[config.mk]
export PLATFORM = ihp-sg13g2
export DESIGN_NAME = datapath
export DESIGN_NICKNAME = d
export VERILOG_FILES = /design/src/rtl/datapath.sv
export SDC_FILE = /design/constraint.sdc
export NUM_CORES = 2
export LEC_CHECK = 0
export BUFFER_PORTS_ARGS = -buffer_cell sg13g2_buf_2
export CAP_MARGIN = 0
export CORE_ASPECT_RATIO = 0.6
export CORE_MARGIN = 20
export CORE_UTILIZATION = 25
export DETAILED_ROUTE_END_ITERATION = 10
export PLACE_DENSITY = 0.42
export SLEW_MARGIN = 5
export SYNTH_ARGS = -nofsm -noshare
export SYNTH_HDL_FRONTEND = slang
export SYNTH_SLANG_ARGS = --single-unit
[constraint.sdc]
create_clock -name clock -period 23.3 [get_ports clock]
set_clock_uncertainty 0.05 [all_clocks]
set_input_delay 4.66 -clock clock [delete_from_list [all_inputs] [get_ports clock]]
set_output_delay 4.66 -clock clock [all_outputs]
set_load 0.02 [all_outputs]
[src/rtl/datapath.sv]
// ---------------------------------------------------------------------------
// datapath -- 32-bit single-bus CPU datapath
//
// Purpose:
//   A classic single-bus datapath: sixteen general registers R0-R15 plus
//   PC, IR, MAR, MDR, HI, LO, Y and a 64-bit Z register (Zhigh:Zlow),
//   with a combinational ALU. An external control unit sequences it one
//   microstep per clock with one-hot register-in / register-out strobes.
//   Memory read data enters through the MDR.
//
// Configuration:
//   `define DATAPATH_MULDIV_EN  enables the signed multiplier (ALUop 11)
//                               and signed divider (ALUop 12). When left
//                               undefined, both ops return 0 and no
//                               multiplier/divider hardware is built.
//
// Ports:
//   clock              rising-edge clock
//   clear              asynchronous active-high reset of every register
//   A                  external value placed on the bus when nothing drives it
//   RegisterImmediate  immediate operand for ADDI
//   Read               MDR input select: 1 = Mdatain, 0 = bus
//   Mdatain            memory read data
//   ALUop              ALU operation select
//   Rin / Rout         per-register load enables / bus-source selects
//   MARin..LOin        single register load enables
//   PCout, MDRout,
//   Zlowout            bus-source selects
//   Zhighin, Zlowin    load Z[63:32] / Z[31:0] from the ALU result
//   MARout..Zhighout   continuous register contents
// ---------------------------------------------------------------------------
module datapath #(
  parameter int WIDTH = 32,
  parameter int NREGS = 16
) (
  input  logic             clock,
  input  logic             clear,
  input  logic [WIDTH-1:0] A,
  input  logic [WIDTH-1:0] RegisterImmediate,
  input  logic             Read,
  input  logic [WIDTH-1:0] Mdatain,
  input  logic [3:0]       ALUop,
  input  logic [NREGS-1:0] Rin,
  input  logic [NREGS-1:0] Rout,
  input  logic             MARin,
  input  logic             PCin,
  input  logic             IRin,
  input  logic             Yin,
  input  logic             MDRin,
  input  logic             HIin,
  input  logic             LOin,
  input  logic             PCout,
  input  logic             MDRout,
  input  logic             Zlowout,
  input  logic             Zhighin,
  input  logic             Zlowin,
  output logic [WIDTH-1:0] MARout,
  output logic [WIDTH-1:0] IRout,
  output logic [WIDTH-1:0] Yout,
  output logic [WIDTH-1:0] HIout,
  output logic [WIDTH-1:0] LOout,
  output logic [WIDTH-1:0] Zhighout
);

  typedef enum logic [3:0] {
    OP_ADD  = 4'd0,
    OP_SUB  = 4'd1,
    OP_AND  = 4'd2,
    OP_OR   = 4'd3,
    OP_SHR  = 4'd4,
    OP_SHL  = 4'd5,
    OP_SHRA = 4'd6,
    OP_ROR  = 4'd7,
    OP_ROL  = 4'd8,
    OP_NEG  = 4'd9,
    OP_NOT  = 4'd10,
    OP_MUL  = 4'd11,
    OP_DIV  = 4'd12,
    OP_ADDI = 4'd13,
    OP_INC  = 4'd14,
    OP_PASS = 4'd15
  } alu_op_t;

  logic [WIDTH-1:0]   gpr [NREGS];
  logic [WIDTH-1:0]   pc;
  logic [WIDTH-1:0]   ir;
  logic [WIDTH-1:0]   mar;
  logic [WIDTH-1:0]   mdr;
  logic [WIDTH-1:0]   hi;
  logic [WIDTH-1:0]   lo;
  logic [WIDTH-1:0]   y;
  logic [WIDTH-1:0]   zhigh;
  logic [WIDTH-1:0]   zlow;

  logic [WIDTH-1:0]   bus;
  logic [2*WIDTH-1:0] result;
  logic [WIDTH-1:0]   op_a;
  logic [WIDTH-1:0]   op_b;
  logic [4:0]         shamt;
  logic [2*WIDTH-1:0] doubled;
  alu_op_t            op;

  assign MARout   = mar;
  assign IRout    = ir;
  assign Yout     = y;
  assign HIout    = hi;
  assign LOout    = lo;
  assign Zhighout = zhigh;

  assign op_a    = y;
  assign op_b    = bus;
  assign shamt   = op_b[4:0];
  assign doubled = {op_a, op_a};
  assign op      = alu_op_t'(ALUop);

  // Bus source selection. Sources are applied from lowest to highest
  // priority so that the last assignment wins: Zlow, then MDR, then PC,
  // then the general registers scanned downward so the lowest index wins.
  // With no source selected the external A input drives the bus.
  always_comb begin
    bus = A;
    if (Zlowout) bus = zlow;
    if (MDRout)  bus = mdr;
    if (PCout)   bus = pc;
    for (int i = NREGS - 1; i >= 0; i--) begin
      if (Rout[i]) bus = gpr[i];
    end
  end

`ifdef DATAPATH_MULDIV_EN
  logic [2*WIDTH-1:0]      product;
  logic signed [WIDTH-1:0] quotient;
  logic signed [WIDTH-1:0] remainder;

  // Signed multiply and divide. Operands are sign-extended to 64 bits so
  // an unsigned 64-bit product equals the signed product. A zero divisor
  // would make the quotient undefined, so it is replaced by all-ones with
  // the dividend passed through as the remainder.
  always_comb begin
    product   = {{WIDTH{op_a[WIDTH-1]}}, op_a} * {{WIDTH{op_b[WIDTH-1]}}, op_b};
    quotient  = '1;
    remainder = $signed(op_a);
    if (op_b != '0) begin
      quotient  = $signed(op_a) / $signed(op_b);
      remainder = $signed(op_a) % $signed(op_b);
    end
  end
`endif

  // ALU. Only MUL and DIV produce a non-zero upper half. Rotates take a
  // window out of the operand concatenated with itself, which makes a
  // rotate by zero fall out naturally as the operand unchanged.
  always_comb begin
    result = '0;
    unique case (op)
      OP_ADD:  result[WIDTH-1:0] = op_a + op_b;
      OP_SUB:  result[WIDTH-1:0] = op_a - op_b;
      OP_AND:  result[WIDTH-1:0] = op_a & op_b;
      OP_OR:   result[WIDTH-1:0] = op_a | op_b;
      OP_SHR:  result[WIDTH-1:0] = op_a >> shamt;
      OP_SHL:  result[WIDTH-1:0] = op_a << shamt;
      OP_SHRA: result[WIDTH-1:0] = $signed(op_a) >>> shamt;
      OP_ROR:  result[WIDTH-1:0] = WIDTH'(doubled >> shamt);
      OP_ROL:  result[WIDTH-1:0] = doubled[2*WIDTH-1:WIDTH] << shamt
                                   | doubled[WIDTH-1:0] >> (6'(WIDTH) - {1'b0, shamt});
      OP_NEG:  result[WIDTH-1:0] = '0 - op_b;
      OP_NOT:  result[WIDTH-1:0] = ~op_b;
`ifdef DATAPATH_MULDIV_EN
      OP_MUL:  result = product;
      OP_DIV:  result = {remainder, quotient};
`else
      OP_MUL:  result = '0;
      OP_DIV:  result = '0;
`endif
      OP_ADDI: result[WIDTH-1:0] = op_a + RegisterImmediate;
      OP_INC:  result[WIDTH-1:0] = op_b + 1'b1;
      OP_PASS: result[WIDTH-1:0] = op_b;
      default: result = '0;
    endcase
  end

  // General register file. Each register loads from the bus on its own
  // enable; a register that is also driving the bus simply reloads itself.
  always_ff @(posedge clock or posedge clear) begin
    if (clear) begin
      for (int i = 0; i < NREGS; i++) gpr[i] <= '0;
    end else begin
      for (int i = 0; i < NREGS; i++) begin
        if (Rin[i]) gpr[i] <= bus;
      end
    end
  end

  // Special-purpose registers that load straight from the bus.
  always_ff @(posedge clock or posedge clear) begin
    if (clear) begin
      pc  <= '0;
      ir  <= '0;
      mar <= '0;
      hi  <= '0;
      lo  <= '0;
      y   <= '0;
    end else begin
      if (PCin)  pc  <= bus;
      if (IRin)  ir  <= bus;
      if (MARin) mar <= bus;
      if (HIin)  hi  <= bus;
      if (LOin)  lo  <= bus;
      if (Yin)   y   <= bus;
    end
  end

  // MDR takes either memory read data or the bus, chosen by Read.
  always_ff @(posedge clock or posedge clear) begin
    if (clear) begin
      mdr <= '0;
    end else if (MDRin) begin
      mdr <= Read ? Mdatain : bus;
    end
  end

  // The two halves of Z capture the ALU result independently so a
  // microstep can keep one half while updating the other.
  always_ff @(posedge clock or posedge clear) begin
    if (clear) begin
      zhigh <= '0;
      zlow  <= '0;
    end else begin
      if (Zhighin) zhigh <= result[2*WIDTH-1:WIDTH];
      if (Zlowin)  zlow  <= result[WIDTH-1:0];
    end
  end

endmodule

# [Yosys cells after proc, flatten, opt, wreduce, memory -nomap -nowiden]
# Cells that the tools add are included.
[totals] regBits=768 input_bits=147 out_inout_bits=192 elab_cells=77
[classes] n_addsub=6 eq_ne=15 shift=5 mux=21 bitwise_logic=4 reduce_logical=2
[ops] cell="$mux 32" count=20
[ops] cell="$pmux 32 s15" count=1
[ops] cell="$add 32x32->32" count=2
[ops] cell="$or 32x32->32" count=2
[ops] cell="$shr 64x5->32" count=1
[ops] cell="$add 32x1->32 const B" count=1
[ops] cell="$and 32x32->32" count=1
[ops] cell="$eq 4x4->1 const B" count=8
[ops] cell="$not 32->32" count=1
[ops] cell="$shl 32x5->32" count=1
[ops] cell="$shr 32x5->32" count=1
[ops] cell="$shr 32x6->32" count=1
[ops] cell="$sshr 32x5->32" count=1
[ops] cell="$sub 1x32->32 const A" count=1
[ops] cell="$sub 32x32->32" count=1
[ops] cell="$eq 4x3->1 const B" count=4
[ops] cell="$eq 4x2->1 const B" count=2
[ops] cell="$sub 6x5->6 const A" count=1
[ops] cell="$eq 4x1->1 const B" count=1
[ops] cell="$logic_not 4->1" count=1
[ops] cell="$reduce_or 2->1" count=1

# [Longest topological paths before layout]
[logic_depth] ltp_word=23 mapped_depth=33 depth_no_buf=21

# [Least setup slack after synthesis]
# No wires, ideal clock.
[synth_path] path_type="input-to-reg" start="input port Zlowout" end="register zlow[31]" setup_ps=123 arrival_ps=8115 required_time_ps=23127 path_slack_ps=15013 cell_stages=31 n_path_buf=10 path_cell_list="buf_4 > mux2_1 > a221oi_1 > or4_1 > nand4_1 > buf_2 > a221oi_1 > buf_2 > and4_1 > buf_4 > nand4_1 > buf_2 > nor4_1 > buf_4 > and3_1 > buf_2 > and3_1 > buf_4 > and2_1 > buf_8 > nand4_1 > nand2_1 > xnor2_1 > mux2_1 > buf_4 > nand2_1 > a221oi_1 > or4_2 > nand4_1 > a221oi_1 > nand2b_1"
[synth_between] elab_chain_len=23
[synth_rtl] element="from (decl)" line_no="54" source="input logic Zlowout,"
[synth_rtl] element="$mux 32 (*)" line_no="122" source="if (Zlowout) bus = zlow;"
[synth_rtl] element="$mux 32 (*)" line_no="123" source="if (MDRout) bus = mdr;"
[synth_rtl] element="$mux 32 (*)" line_no="124" source="if (PCout) bus = pc;"
[synth_rtl] element="$mux 32 (*) (16 in a row)" line_no="126" source="if (Rout[i]) bus = gpr[i];"
[synth_rtl] element="$sub 6x5->6" line_no="165" source="| doubled[WIDTH-1:0] >> (6'(WIDTH) - {1'b0, shamt});"
[synth_rtl] element="$shr 32x6->32" line_no="165"
[synth_rtl] element="$or 32x32->32" line_no="165"
[synth_rtl] element="$pmux 32 s15 (*)" line_no="155" source="unique case (op)"
[synth_rtl] element="to (signal assigned)" line_no="230" source="if (Zlowin) zlow <= result[WIDTH-1:0];"
[synth_rtl] element="to (decl)" line_no="93" source="logic [WIDTH-1:0] zlow;"
# Mark *: on every way between the ends. The rest lies on a longest branch, timed or not.
# A chain may end at the register's enable or synchronous reset.

# [Worst setup path in the final report]
[layout_path] start="input port MDRout" end="register zlow[27]"
[layout_between] elab_chain_len=22
[layout_rtl] element="from (decl)" line_no="53" source="input logic MDRout,"
[layout_rtl] element="$mux 32 (*)" line_no="123"
[layout_rtl] element="$mux 32 (*)" line_no="124"
[layout_rtl] element="$mux 32 (*) (16 in a row)" line_no="126"
[layout_rtl] element="$sub 6x5->6" line_no="165"
[layout_rtl] element="$shr 32x6->32" line_no="165"
[layout_rtl] element="$or 32x32->32" line_no="165"
[layout_rtl] element="$pmux 32 s15 (*)" line_no="155"
# Marks and branches as above.

==> results.cfg <==
[timing]
finalCritPeriodShare = 0.5147
drv_fanout = 1
setup_viol = 0
holdWs_ps = 239.1
min_period_ps = 11990
slew_viol_final = 0
slew_headroom = 0.4532
rsz0062_at_grt = no
fin_setup_tns_ps = 0
fin_ws_ps = 11310
tightest_slew_ps = 1371
hold_violations = 0
max_freq_mhz = 83.39

[logic_synthesis]
yosysUniqueCellTypes = 39
syn_inst = 5821
yosysTopAreaCellShare = 0.4368
yosys_warnings = 1
synthTopCellsByArea = dfrbpq_1, a21oi_1, mux2_1, o21ai_1, nor2_1
yosysTopAreaCell = dfrbpq_1
synth_seq_area_share = 0.4368
syn_avg_cell_area_sq_um = 14.80
ys_seq_elements = 768
syn_area_sq_mm = 0.08615

[hold_path]
hp-class = register to register

[cts]
cts_setup_buffers = 0
cts.clk_slew.worst_paths_ps = 30
clock_path_buffers = 4
clk_latency_ps = 390
cts_made_buffers = 122
cts_tree = done
h-tree-depth = 4
root_buffer = buf_16
cts.sinks = 768
ctsResizeCount = 0
cts_hold_buf = 0

[final_layout]
fin_util = 0.2782
fillCellCount = 23250
final_common_cell = a21oi_1
layout-drive-gt1-share = 0.07023
area_growth_pct = 10.01
final_cell_mix = a21oi_1, buf_1, dfrbpq_1
final_nets = 6523

[power_and_ir_drop]
ir_worst_vdd_mv = 1.406
p_leak_nw = 15810
power_density_mw_per_mm2 = 51.00

[global_route]
grt_use_total = 0.1097
grt_pass1_vias = 47880
grt_overflow = 0
grt_pass1_wl_um = 462700
antenna_found_initial = 5
grt_start_max_net_pins = 9

[run_status]
violations = fanout limit
status = finished, violations left

[place]
dp_hpwl_um = 291000
finalWeightedCongestion = 0.6576
port_buffers = 305
pre_cts_ws_ps = 11360

[setup_path]
critPathArrivalTime_ps = 12150
path_class = input port to register
cp_max_fo = 8
crit_path_start_kind = input port
critPathRequiredTime_ps = 23460
cp-end-kind = register

[detailed_routing]
dr.first_iter.drc_count = 2612
drc = 0
ant_nets = 0
wl_per_cell_um = 54.53
totalWireLength_um = 348100
drtPass1Iterations = 5
drt-vias-per-instance = 7.110
vias = 45380

[floorplanning]
placement_rows = 119
die-area_sq_mm = 0.3947
num_tap_cells = 0
core_sq_mm = 0.3407
start_util = 0.2528
pin_count = 339
fp.dieW_um = 797.8
fp.dieH_um = 494.7

[flow_run]
maxCapViolCount = 0
[stage by stage]
| step | power (W) | area [sq um] | cells |
|---|---|---|---|
| after floorplan | 0.003053 | 86370 | 5852 |
| after global placement | 0.003557 | 89110 | 6252 |
| after detailed placement | 0.003557 | 89110 | 6252 |
| after CTS | 0.004782 | 94750 | 6379 |
| after global routing | 0.004955 | 94750 | 6379 |
| final | 0.004834 | 94770 | 6383 |
[registers in the layout, summed over array words and instances (netlist names)]
name	cells
HIout	32
IRout	32
LOout	32
MARout	32
Yout	32
gpr	512
mdr	32
pc	32
zlow	32
[worst max-delay path: stages]
cell	delay, ps
buf_2	90
buf_1	180
nor2_1	240
a221oi_1	460
or4_1	310
nand4_1	340
a221oi_1	1030
and4_1	550
nand4_1	310
nor4_1	860
nor2_1	170
xnor2_1	190
o21ai_1	140
or2_1	130
nand2_1	70
a221oi_1	390
nand3b_1	170
nand4_1	200
nor3_1	160
o21ai_1	100
xnor2_1	190
a221oi_1	1060
a21oi_1	140
[power breakdown]
part,switching [W],total [W],internal (W)
Clock,0.000459,0.00125,0.000775
Combinational,0.000925,0.00134,0.000414
Sequential,0.000128,0.00225,0.00212
[Yosys cell counts]
master    number
a21oi_1      837
nor3_1        73
nor3_2         2
or2_1         44
or4_2          1
inv_4          1
nand2_1      457
nor2_2         3
tielo          1
buf_4         36
and4_1        11
a21o_1        76
inv_1        226
nand4_1       44
or3_1         15
xor2_1        16
a22oi_1      135
nand3b_1      39
xnor2_1       54
a221oi_1     157
nand3_1      102
a21oi_2        2
or4_1         10
mux2_1       410
and2_1       109
dfrbpq_1     768
buf_8         18
nand2b_1     131
o21ai_1      577
nor2_1       680
nor4_2         5
buf_1        578
buf_2         89
nor2b_1       45
nor2b_2        2
and3_1        22
mux4_1         1
nor4_1        42
inv_2          2
[area by class of cell]
type / count / area, sq um / area share
Multi-Input combinational cell: 4102 / 41310 / 0.4359
Sequential cell: 768 / 37620 / 0.3970
Timing Repair Buffer: 1121 / 8689 / 0.09169
Clock buffer: 125 / 5626 / 0.05937
Inverter: 229 / 1256 / 0.01325
Tie cell: 32 / 232.2 / 0.002451
Antenna cell: 4 / 21.77 / 0.0002297
Clock inverter: 2 / 10.89 / 0.0001149
[logic make-up (layout without fill, tap and decap cells)]
group | Yosys count | after routing | synth area share
AND/OR/NAND/NOR | 1837 | 1837 | 0.1770
other | 1 | 36 | 0.00008425
AO/OA/AOI/OAI | 1784 | 1784 | 0.2039
XOR/XNOR | 70 | 70 | 0.01180
multiplexers | 411 | 411 | 0.08680
flip-flops | 768 | 768 | 0.4368
buffers and inverters | 950 | 1477 | 0.08364
[metal layers]
layer,wire length [um],vias to the layer above,GRT usage
Metal5,17670,-,0.01947
Metal4,7569,297,0.002687
Metal3,194900,1322,0.2275
Metal2,128000,22090,0.1813
Metal1,-,21670,-
[worst paths after layout]
path,startpoint,to,slack (ps),depth (start not counted)
worst min-delay path,zlow[17],zlow[17],240,2
worst max-delay path,MDRout,zlow[27],11310,23
min in group asynchronous,clear,gpr[414],4640,2
max in group asynchronous,clear,mdr[1],16040,12
worst min register to register,zlow[17],zlow[17],240,2
worst max register to register,zlow[1],zlow[27],15790,21
No activity file was read; power rests on OpenSTA's default activity.
